<file path="config.mk">
export PLATFORM = ihp-sg13g2
export DESIGN_NAME = register8_16
export DESIGN_NICKNAME = d
export VERILOG_FILES = /design/src/rtl/reg_file_pkg.sv /design/src/rtl/register8_16.sv
export SDC_FILE = /design/constraint.sdc
export NUM_CORES = 1
export LEC_CHECK = 0
export BUFFER_PORTS_ARGS = -buffer_cell sg13g2_buf_1
export CORE_MARGIN = 20
export CORE_UTILIZATION = 47
export CTS_CLUSTER_DIAMETER = 60
export CTS_CLUSTER_SIZE = 8
export DETAILED_ROUTE_END_ITERATION = 6
export PLACE_DENSITY = 0.66
export SYNTH_ARGS = -nofsm -noshare
export SYNTH_HDL_FRONTEND = slang
export SYNTH_SLANG_ARGS = --single-unit
</file>
<file path="constraint.sdc">
create_clock -name clk -period 5.4 [get_ports clk]
set_input_delay 1.62 -clock clk [delete_from_list [all_inputs] [get_ports clk]]
set_output_delay 1.62 -clock clk [all_outputs]
set_load 0.02 [all_outputs]
</file>
<file path="src/rtl/reg_file_pkg.sv">
// Shared defaults and request decoding for the small register-file blocks.
package reg_file_pkg;

    localparam int unsigned RF_ADDR_WIDTH = 3;
    localparam int unsigned RF_DATA_WIDTH = 16;
    localparam int unsigned RF_DEPTH      = 2 ** RF_ADDR_WIDTH;

    typedef enum logic [1:0] {
        OP_IDLE     = 2'b00,
        OP_READ     = 2'b01,
        OP_WRITE    = 2'b10,
        OP_CONFLICT = 2'b11
    } rf_op_e;

    // Simultaneous read and write requests collapse to a no-op (OP_CONFLICT).
    function automatic rf_op_e decode_op(input logic wr_en, input logic rd_en);
        rf_op_e op;
        case ({wr_en, rd_en})
            2'b01:   op = OP_READ;
            2'b10:   op = OP_WRITE;
            2'b11:   op = OP_CONFLICT;
            default: op = OP_IDLE;
        endcase
        return op;
    endfunction

endpackage

</file>
<file path="src/rtl/register8_16.sv">
// Register-array memory (DEPTH x DATA_WIDTH): single-cycle writes and
// registered reads with a one-cycle valid strobe.
module register8_16
    import reg_file_pkg::*;
#(
    parameter int unsigned ADDR_WIDTH = RF_ADDR_WIDTH,
    parameter int unsigned DATA_WIDTH = RF_DATA_WIDTH,
    parameter int unsigned DEPTH      = RF_DEPTH
) (
    input  logic                  clk,
    input  logic                  RST,
    input  logic                  WrEn,
    input  logic                  RdEn,
    input  logic [DATA_WIDTH-1:0] WrData,
    input  logic [ADDR_WIDTH-1:0] Address,
    output logic [DATA_WIDTH-1:0] RdData,
    output logic                  RdData_Valid
);

    logic [DATA_WIDTH-1:0] r_mem [DEPTH];
    logic [DATA_WIDTH-1:0] r_rd_data;
    logic                  r_rd_valid;

    rf_op_e w_op;
    logic   w_addr_ok;

    always_comb begin
        w_op      = decode_op(WrEn, RdEn);
        // Guards against addresses beyond a DEPTH smaller than 2**ADDR_WIDTH.
        w_addr_ok = (32'(Address) < DEPTH);
    end

    always_ff @(posedge clk or posedge RST) begin
        if (RST) begin
            for (int unsigned i = 0; i < DEPTH; i++) begin
                r_mem[i] <= '0;
            end
            r_rd_data  <= '0;
            r_rd_valid <= 1'b0;
        end else begin
            r_rd_valid <= 1'b0;
            unique case (w_op)
                OP_WRITE: begin
                    if (w_addr_ok) begin
                        r_mem[Address] <= WrData;
                    end
                end
                OP_READ: begin
                    r_rd_data  <= w_addr_ok ? r_mem[Address] : '0;
                    r_rd_valid <= 1'b1;
                end
                OP_IDLE, OP_CONFLICT: begin
                end
            endcase
        end
    end

    assign RdData       = r_rd_data;
    assign RdData_Valid = r_rd_valid;

endmodule

</file>
==> results of run 1 <==
[placed cells by master, fill, tap and decap left out]
| cell type | instances |
|---|---|
| a21oi_1 | 3 |
| a221oi_1 | 5 |
| a22oi_1 | 5 |
| and2_1 | 3 |
| buf_1 | 97 |
| buf_16 | 16 |
| buf_8 | 33 |
| dfrbpq_1 | 145 |
| inv_1 | 21 |
| inv_2 | 1 |
| mux2_1 | 198 |
| mux4_1 | 11 |
| nand2_2 | 2 |
| nand2b_1 | 3 |
| nand2b_2 | 1 |
| nand3_1 | 2 |
| nor2_1 | 15 |
| nor2_2 | 3 |
| nor2b_1 | 1 |
| nor2b_2 | 3 |
| nor3_1 | 1 |
| or3_1 | 5 |
[kinds of logic (layout without fill, tap and decap cells)]
family                 count (synthesis)  count (layout)  share of synthesized area, %
muxes                                209             209                         31.43
DFF                                  145             145                         55.66
buffers and inverters                 55             168                         8.800
and+or+nand+nor                       39              39                         2.900
AOI/OAI and AO/OA                     13              13                         1.207
[power by group]
group | switching (mW) | internal (mW)
Combinational | 0.132 | 0.218
Clock | 0.385 | 0.886
Sequential | 0.0851 | 1.78
Total | 0.602 | 2.88
[final cells by class]
cell class	instances	area, µm²
Inverter	7	39.92
Timing Repair Buffer	97	704.0
Sequential cell	145	7103
Clock inverter	15	81.65
Fill cell	1322	12090
Multi-Input combinational cell	261	4536
Clock buffer	49	1504
[registers in the layout, summed over array words and instances (netlist names)]
register / count
r_mem: 128
RdData: 16
RdData_Valid: 1
[worst max-delay path: stages]
cell	delay (ns)
buf_1	0.05
inv_1	0.12
buf_1	0.16
buf_1	0.18
buf_1	0.19
buf_1	0.18
buf_1	0.18
buf_1	0.25
[how the worst max path moves through the flow]
| stage | startpoint | end | slack (ns) | cells after the start |
|---|---|---|---|---|
| final | RST | r_mem[6]$_DFFE_PP0P_ | 2.65 | 8 |
| after global routing | RST | r_mem[6]$_DFFE_PP0P_ | 2.54 | 8 |
| after CTS | RST | r_mem[6]$_DFFE_PP0P_ | 2.66 | 8 |
| after detailed placement | RST | r_mem[102]$_DFFE_PP0P_ | 2.26 | 8 |
| after global placement | WrEn | r_mem[48]$_DFFE_PP0P_ | 2.32 | 7 |
| after floorplan | RST | RdData[0]$_DFFE_PP0P_ | 1.10 | 1 |
[cell usage after synthesis]
library cell | instances | area (µm²)
mux2_1 | 198 | 3593
dfrbpq_1 | 145 | 7103
buf_1 | 16 | 116.1
nor2_1 | 15 | 108.9
buf_16 | 13 | 589.7
buf_8 | 13 | 306.6
mux4_1 | 11 | 419.1
inv_1 | 6 | 32.66
a221oi_1 | 5 | 72.58
a22oi_1 | 5 | 54.24
or3_1 | 5 | 63.50
a21oi_1 | 3 | 27.22
and2_1 | 3 | 27.22
buf_2 | 3 | 27.22
buf_4 | 3 | 43.55
nand2b_1 | 3 | 27.22
nor2_2 | 3 | 32.66
nor2b_2 | 3 | 38.10
nand2_2 | 2 | 21.77
nand3_1 | 2 | 18.14
inv_2 | 1 | 7.258
nand2b_2 | 1 | 14.52
nor2b_1 | 1 | 9.072
nor3_1 | 1 | 9.072
[per-layer routing]
metal	GRT usage [%]	vias to the layer above	part of all wire, %
Metal4	0.01053	0	0.99
Metal3	11.03	26	45
Metal5	0	-	0
Metal2	16.76	1864	54
Metal1	-	1985	-
[through the flow]
step,cell area (µm²),power (mW),instances,util (%)
floorplan,12760,2.159,461,-
global placement,12380,2.221,510,47.51
detailed placement,12380,2.229,510,47.51
CTS,13970,3.504,574,53.60
global route,13970,3.604,574,53.60
finish,13970,3.488,574,53.60
==> impl_metrics.ini, run 1 <==
[outcome]
status = finished with violations
violations = fanout limit

[global_route]
antenna_found_initial = 0
grt_overflow = 0
grt_pass1_wl_um = 32230
grt_use_total_pct = 6.794
first_global_vias = 4477
grt_max_degree = 17

[critical_path]
setup.worst_path.class = in -> async
cp_data_arrival_time_ns = 2.93
worstRegToRegCells = 4
cp-start-kind = primary input
rrSetupSlack_ns = 4.65
worstSetupEndpointType = async pin
reg2reg_to = RdData[15]$_DFFE_PP0P_
worstPathMaxFanout = 8
reg2reg_from = r_mem[63]$_DFFE_PP0P_
critPathRequiredTime_ns = 5.58

[power]
p_per_area_nw_per_um2 = 249.7
power.leakage_nw = 866.7
vdd_drop_max_mv = 2.751

[worst_hold_path]
hp-class = reg -> reg
hold_depth = 2
holdCritStartpoint = RdData[0]$_DFFE_PP0P_
hold_end = RdData[0]$_DFFE_PP0P_

[timing]
fmax_mhz = 363.9
worst_pin_slew_ns = 0.3877
setup_violations = 0
holdWs_ns = 0.2933
period_minus_slack_ns = 2.748
drv_fanout = 1
rsz0062_at_grt = no
finalHoldViolCount = 0
fin_crit_sh_pct = 50.89
fin_ws_ns = 2.652
skew_ns = 0.003076
slew_viol_final = 0
setup_tns_ns = 0
slew_headroom_pct = 84.54

[clock_tree]
cts-htree-levels = 5
cts-resized-gates = 0
cts-root-buf = buf_8
cts_buffers = 49
clk_latency_ns = 0.37
tritoncts = done
clkSlewWorstSetupHoldPaths_ns = 0.03
clk_path_buf_depth = 3
cts_hold_buffers = 0
clkSinkCount = 145
postCtsSetupRepairBufs = 0

[yosys]
syn_area_um2 = 12760
ys_types = 24
yosysWarnings = 1
avgSynthCellArea_um2 = 27.68
yosysSeqAreaShare_pct = 55.66
synthCells = 461
synth-seq-cells = 145
synth_nets = 484

[drt]
routed_via_density = 6.751
route.detailed.drc = 0
ant_nets = 0
drt_iter0_drc = 142
dr.pass1.iters = 4
dr_wl_metal3_um = 9237
wl_metal2_um = 10980
num_vias = 3875
wl_metal4_um = 203
wirelength_um = 20420
post_drt_wl_per_cell_um = 35.57

[die]
die_h_um = 204.8
nWellTaps = 0
start_util_pct = 48.97
core_um2 = 26060
chipWidth_um = 204.8
ios = 40
die_area_um2 = 41940
row_count = 42

[final_layout]
nets = 584
diodes = 0
drive_above_1_share_pct = 10.28
areaGrowthSynthToFinish_pct = 9.454

[placed_design]
place.port_buffers = 39
dpl.hpwl_um = 14370
post-place-ws_ns = 2.259
place_congestion = 0.4905

[job]
drv_cap = 0
(Power assumes the default switching activity.)
==> inputs of run 2 (changes only) <==
--- a/config.mk
+++ b/config.mk
@@ -5,13 +5,14 @@
 export SDC_FILE = /design/constraint.sdc
 export NUM_CORES = 1
 export LEC_CHECK = 0
+export ABC_AREA = 1
 export BUFFER_PORTS_ARGS = -buffer_cell sg13g2_buf_1
 export CORE_MARGIN = 20
 export CORE_UTILIZATION = 47
 export CTS_CLUSTER_DIAMETER = 60
 export CTS_CLUSTER_SIZE = 8
 export DETAILED_ROUTE_END_ITERATION = 6
-export PLACE_DENSITY = 0.66
+export PLACE_DENSITY = 0.69
 export SYNTH_ARGS = -nofsm -noshare
 export SYNTH_HDL_FRONTEND = slang
 export SYNTH_SLANG_ARGS = --single-unit
==> constraint.sdc (replaced) <==
create_clock -name clk -period 2.36 [get_ports clk]
set_input_delay 0.708 -clock clk [delete_from_list [all_inputs] [get_ports clk]]
set_output_delay 0.708 -clock clk [all_outputs]
set_load 0.02 [all_outputs]
==> impl_metrics.ini, run 2 <==
[timing]
setup_violations = 0
slew_headroom_pct = 86.19
worst_pin_slew_ns = 0.3464
fin_ws_ns = 0.7084
rsz0062_at_grt = no
fin_crit_sh_pct = 69.98
finalHoldViolCount = 0
fmax_mhz = 605.5
drv_fanout = 1
skew_ns = 0.006227
setup_tns_ns = 0
period_minus_slack_ns = 1.652
slew_viol_final = 0

[worst_hold_path]
hp-class = reg -> reg

[critical_path]
cp-start-kind = primary input
path_common_cell = buf_1
crit_slowest_cell = buf_1
worstPathMaxFanout = 8
cp_cell_sequence = buf_1 -> buf_1 -> nand2_1 -> nor2_2 -> buf_1 -> buf_1 -> nand2_1 -> o21ai_1
worstSetupEndpointType = register
slowest_delay_ns = 0.22
cp_data_arrival_time_ns = 1.88
setup.worst_path.class = in -> reg
critPathRequiredTime_ns = 2.59

[clock_tree]
postCtsSetupRepairBufs = 0
clkSlewWorstSetupHoldPaths_ns = 0.03
clkSinkCount = 145
cts_hold_buffers = 0
cts-root-buf = buf_8
clk_path_buf_depth = 3
cts_buffers = 49
clk_latency_ns = 0.37
cts-resized-gates = 0
tritoncts = done
cts-htree-levels = 5

[global_route]
grt_pass1_wl_um = 39190
grt_use_total_pct = 8.271
first_global_vias = 5794
antenna_found_initial = 0
grt_overflow = 0
grt_max_degree = 17

[die]
die_area_um2 = 40740
core_um2 = 25600
row_count = 42
die_h_um = 201.8
ios = 40
chipWidth_um = 201.8
start_util_pct = 48.08
nWellTaps = 0

[yosys]
synth.largest_area_cell = dfrbpq_1
synth_common_cells = nand2_1 (157), dfrbpq_1 (145), nor2_1 (99), o21ai_1 (85), a21oi_1 (68)
syn_area_um2 = 12310
avgSynthCellArea_um2 = 16.31
netlist_top_cells_area = dfrbpq_1 (58%), nand2_1 (9.3%), o21ai_1 (6.3%), nor2_1 (5.8%), a21oi_1 (5.0%)
yosysMostFrequentCell = nand2_1
synthCells = 755
synth-seq-cells = 145
ys_types = 22
synth.top_cell.area_share_pct = 57.70
synth_nets = 778
synthFlopType = dfrbpq_1
yosysWarnings = 1
yosysSeqAreaShare_pct = 57.70

[power]
power.leakage_nw = 796.5
vdd_drop_max_mv = 16.87
p_per_area_nw_per_um2 = 539.4
power_mw = 7.707

[drt]
wirelength_um = 25180
routed_via_density = 6.348
ant_nets = 0
drt_iter0_drc = 300
post_drt_wl_per_cell_um = 27.91
route.detailed.drc = 0
dr.pass1.iters = 5
num_vias = 5726

[placed_design]
dpl.hpwl_um = 18390
place_inst = 838
place_congestion = 0.5092
place_area_um2 = 12700
post-place-ws_ns = 0.3720
place.port_buffers = 39

[final_layout]
diodes = 0
largest_reg_flops = 128
final_common_cell = nand2_1
fin_cells = 902
nFillCells = 1414
areaGrowthSynthToFinish_pct = 16.06
drive_above_1_share_pct = 8.537
final_area_um2 = 14290
top_register = r_mem
nets = 912
layout_common_cells = nand2_1 (157), dfrbpq_1 (145), buf_1 (119), nor2_1 (99), o21ai_1 (85)

[outcome]
violations = fanout limit
status = finished with violations

[job]
drv_cap = 0
==> run 2: cell types whose count changed after synthesis, sizes merged, moves of 11 or more <==
| cell | previous run | this run |
|---|---|---|
| nor2 | 18 | 107 |
| a21oi | 3 | 69 |
| mux4 | 11 | 0 |
| nand3b | 0 | 11 |
| mux2 | 198 | 0 |
| inv | 7 | 41 |
| nand2b | 4 | 17 |
| nor2b | 4 | 24 |
| nand2 | 2 | 163 |
| nand3 | 2 | 34 |
| o21ai | 0 | 85 |
==> run 2: cell type report <==
cell class	count	area, µm²	area share, %
Sequential cell	145	7103	49.71
Multi-Input combinational cell	524	4380	30.65
Clock buffer	49	1504	10.53
Timing Repair Buffer	128	985.2	6.895
Inverter	41	234.1	1.638
Clock inverter	15	81.65	0.5714
==> run 2: kinds of logic after synthesis <==
kind of cell / share of synthesized area, %
AO/OA/AOI/OAI: 12.19
flip-flops: 57.70
AND/OR/NAND/NOR: 23.39
buffers and inverters: 6.721
==> run 2: per-layer routing <==
layer,routed length [µm],GRT usage [%],vias up
Metal1,-,-,2856
Metal2,13330,21.14,2700
Metal3,10780,12.87,166
Metal4,1001,0,4
Metal5,61,0,-
==> run 2: worst max-delay path, delay by kind of cell <==
family,cells,cell delay [ns]
compound gates,1,0.05
buf+inv,4,0.71
simple gates,3,0.41
==> run 2: through the flow <==
stage / hold slack, ns / util [%]
2_1_floorplan: 0.2655 / -
3_3_place_gp: 0.2769 / 49.61
3_5_place_dp: 0.2788 / 49.61
4_1_cts: 0.2873 / 55.80
5_1_grt: 0.2964 / 55.80
6_report: 0.2881 / 55.80
==> run 2: worst paths after layout <==
check / endpoint / cells after the start / slack [ns] / startpoint
worst max register to register: RdData[8]$_DFFE_PP0P_ / 5 / 1.61 / r_mem[8]$_DFFE_PP0P_
worst min register to register: r_mem[85]$_DFFE_PP0P_ / 2 / 0.29 / r_mem[85]$_DFFE_PP0P_
min in group asynchronous: r_mem[2]$_DFFE_PP0P_ / 3 / 0.75 / RST
max in group asynchronous: r_mem[4]$_DFFE_PP0P_ / 5 / 1.09 / RST
worst min-delay path: r_mem[85]$_DFFE_PP0P_ / 2 / 0.29 / r_mem[85]$_DFFE_PP0P_
worst max-delay path: r_mem[66]$_DFFE_PP0P_ / 8 / 0.71 / Address[1]
==> run 2: report_power, final <==
part	internal (mW)	total [mW]	switching [mW]
registers	3.97	4.13	0.162
clock network	2.03	2.91	0.881
logic	0.279	0.668	0.389
total	6.27	7.71	1.43
==> inputs of run 3 (changes only) <==
--- a/config.mk
+++ b/config.mk
@@ -12,7 +12,7 @@
 export CTS_CLUSTER_DIAMETER = 60
 export CTS_CLUSTER_SIZE = 8
 export DETAILED_ROUTE_END_ITERATION = 6
-export PLACE_DENSITY = 0.69
+export PLACE_DENSITY = 0.66
 export SYNTH_ARGS = -nofsm -noshare
 export SYNTH_HDL_FRONTEND = slang
 export SYNTH_SLANG_ARGS = --single-unit
==> constraint.sdc (replaced) <==
create_clock -name clk -period 1.7 [get_ports clk]
set_input_delay 0.51 -clock clk [delete_from_list [all_inputs] [get_ports clk]]
set_output_delay 0.51 -clock clk [all_outputs]
set_load 0.02 [all_outputs]
==> impl_metrics.ini, run 3 (synthesis results as in run 2) <==
[outcome]
status = finished with violations
violations = fanout limit

[timing]
rsz0062_at_grt = no
setup_tns_ns = 0
worst_pin_slew_ns = 0.2828
finalHoldViolCount = 0
slew_headroom_pct = 88.72
setup_violations = 0
skew_ns = 0.006554
fin_crit_sh_pct = 74.54
period_minus_slack_ns = 1.267
drv_fanout = 1
fmax_mhz = 789.2
slew_viol_final = 0
holdWs_ns = 0.2880

[clock_tree]
cts-htree-levels = 5
cts_buffers = 49
tritoncts = done
cts_hold_buffers = 0
clkSlewWorstSetupHoldPaths_ns = 0.02
cts-resized-gates = 0
clk_path_buf_depth = 3
postCtsSetupRepairBufs = 0
clk_latency_ns = 0.37
cts-root-buf = buf_8
clkSinkCount = 145

[drt]
num_vias = 5682
wl_metal4_um = 592
dr_wl_metal3_um = 10580
route.detailed.drc = 0
wirelength_um = 25010
ant_nets = 0
wl_metal2_um = 13840
dr.pass1.iters = 4
routed_via_density = 6.244
post_drt_wl_per_cell_um = 27.49
drt_iter0_drc = 312

[die]
row_count = 42
start_util_pct = 48.08
nWellTaps = 0
die_h_um = 201.8
chipWidth_um = 201.8
core_um2 = 25600
die_area_um2 = 40740
ios = 40

[global_route]
grt_use_total_pct = 8.236
first_global_vias = 5681
antenna_found_initial = 0
grt_max_degree = 17
grt_overflow = 0
grt_pass1_wl_um = 38860

[critical_path]
cp-start-kind = primary input
critPathRequiredTime_ns = 1.94
setup.worst_path.class = in -> reg
worstSetupEndpointType = register
cp_data_arrival_time_ns = 1.50
worstRegToRegCells = 6
worstPathMaxFanout = 8

[final_layout]
diodes = 0
layout_common_cells = nand2_1 (157), dfrbpq_1 (145), buf_1 (107), nor2_1 (99), o21ai_1 (85)
multi_input_area_um2 = 4380
largest_reg_flops = 128
final_common_cell = nand2_1
nets = 920
seqCellArea_um2 = 7103
top_register = r_mem
nFillCells = 1375
areaGrowthSynthToFinish_pct = 17.76
drive_above_1_share_pct = 10.66

[job]
drv_cap = 0

[power]
p_int_mw = 8.724
switching_share_pct = 18.55
power.leakage_nw = 794.3
seqPwrFrac_pct = 53.7
p_clk_share_pct = 37.7
p_comb_share_pct = 8.7
p_per_area_nw_per_um2 = 738.9
p_sw_mw = 1.987
vdd_drop_max_mv = 40.16

[worst_hold_path]
hold_depth = 2
hp-class = reg -> reg

[placed_design]
dpl.hpwl_um = 18670
place.port_buffers = 39
place_congestion = 0.5022
run 3: cell count changes in the layout (fill, tap and decap cells not counted):
cell,previous run,this run
buf_8,35,43
buf_4,2,1
inv_2,3,2
buf_1,119,107
buf_2,5,18
inv_4,1,2
run 3: area by class of cell:
cell class | instances | area share, %
clock buffers | 49 | 10.38
clock inverters | 15 | 0.5632
inverters | 41 | 1.640
multi-input cells | 524 | 30.21
flip-flops and latches | 145 | 49.00
repair buffers | 136 | 8.210
run 3: per-stage QoR:
| step | power, mW | worst slack [ns] | util (%) | area [µm²] | cells |
|---|---|---|---|---|---|
| 6_report | 10.71 | 0.4329 | 56.62 | 14500 | 910 |
| 4_1_cts | 10.74 | 0.4205 | 56.62 | 14500 | 910 |
| 3_3_place_gp | 6.659 | 0.1181 | 50.43 | 12910 | 846 |
| 5_1_grt | 11.07 | 0.3474 | 56.62 | 14500 | 910 |
| 2_1_floorplan | 6.374 | 0.3503 | - | 12320 | 755 |
| 3_5_place_dp | 6.702 | 0.07849 | 50.43 | 12910 | 846 |
run 3: worst max-delay path, stage by stage:
cell     delay [ns]
buf_1          0.17
inv_2          0.11
nor2_2         0.14
buf_1          0.23
o21ai_1        0.09
a21oi_1        0.09
nor2_1         0.05
a21oi_1        0.11
run 3: final timing paths:
check	from	slack [ns]	to
setup / recovery	Address[2]	0.43	RdData[9]$_DFFE_PP0P_
hold / removal	r_mem[127]$_DFFE_PP0P_	0.29	r_mem[127]$_DFFE_PP0P_
setup reg to reg	r_mem[9]$_DFFE_PP0P_	0.93	RdData[9]$_DFFE_PP0P_
hold reg to reg	r_mem[127]$_DFFE_PP0P_	0.29	r_mem[127]$_DFFE_PP0P_
max in group asynchronous	RST	0.89	r_mem[113]$_DFFE_PP0P_
min in group asynchronous	RST	0.39	r_mem[99]$_DFFE_PP0P_
run 3: per-layer routing:
layer | part of all wire [%] | global-route usage (%)
Metal4 | 2.4 | 0.03228
Metal5 | 0 | 0
Metal2 | 55 | 21.68
Metal3 | 42 | 12.30
run 3: power by group through the flow:
stage	combinational [mW]	clock, mW	sequential (mW)
6_report	0.930	4.03	5.75
5_1_grt	1.05	4.23	5.80
4_1_cts	0.933	4.06	5.75
3_5_place_dp	0.925	0	5.78
3_3_place_gp	0.896	0	5.76
2_1_floorplan	0.642	0	5.73
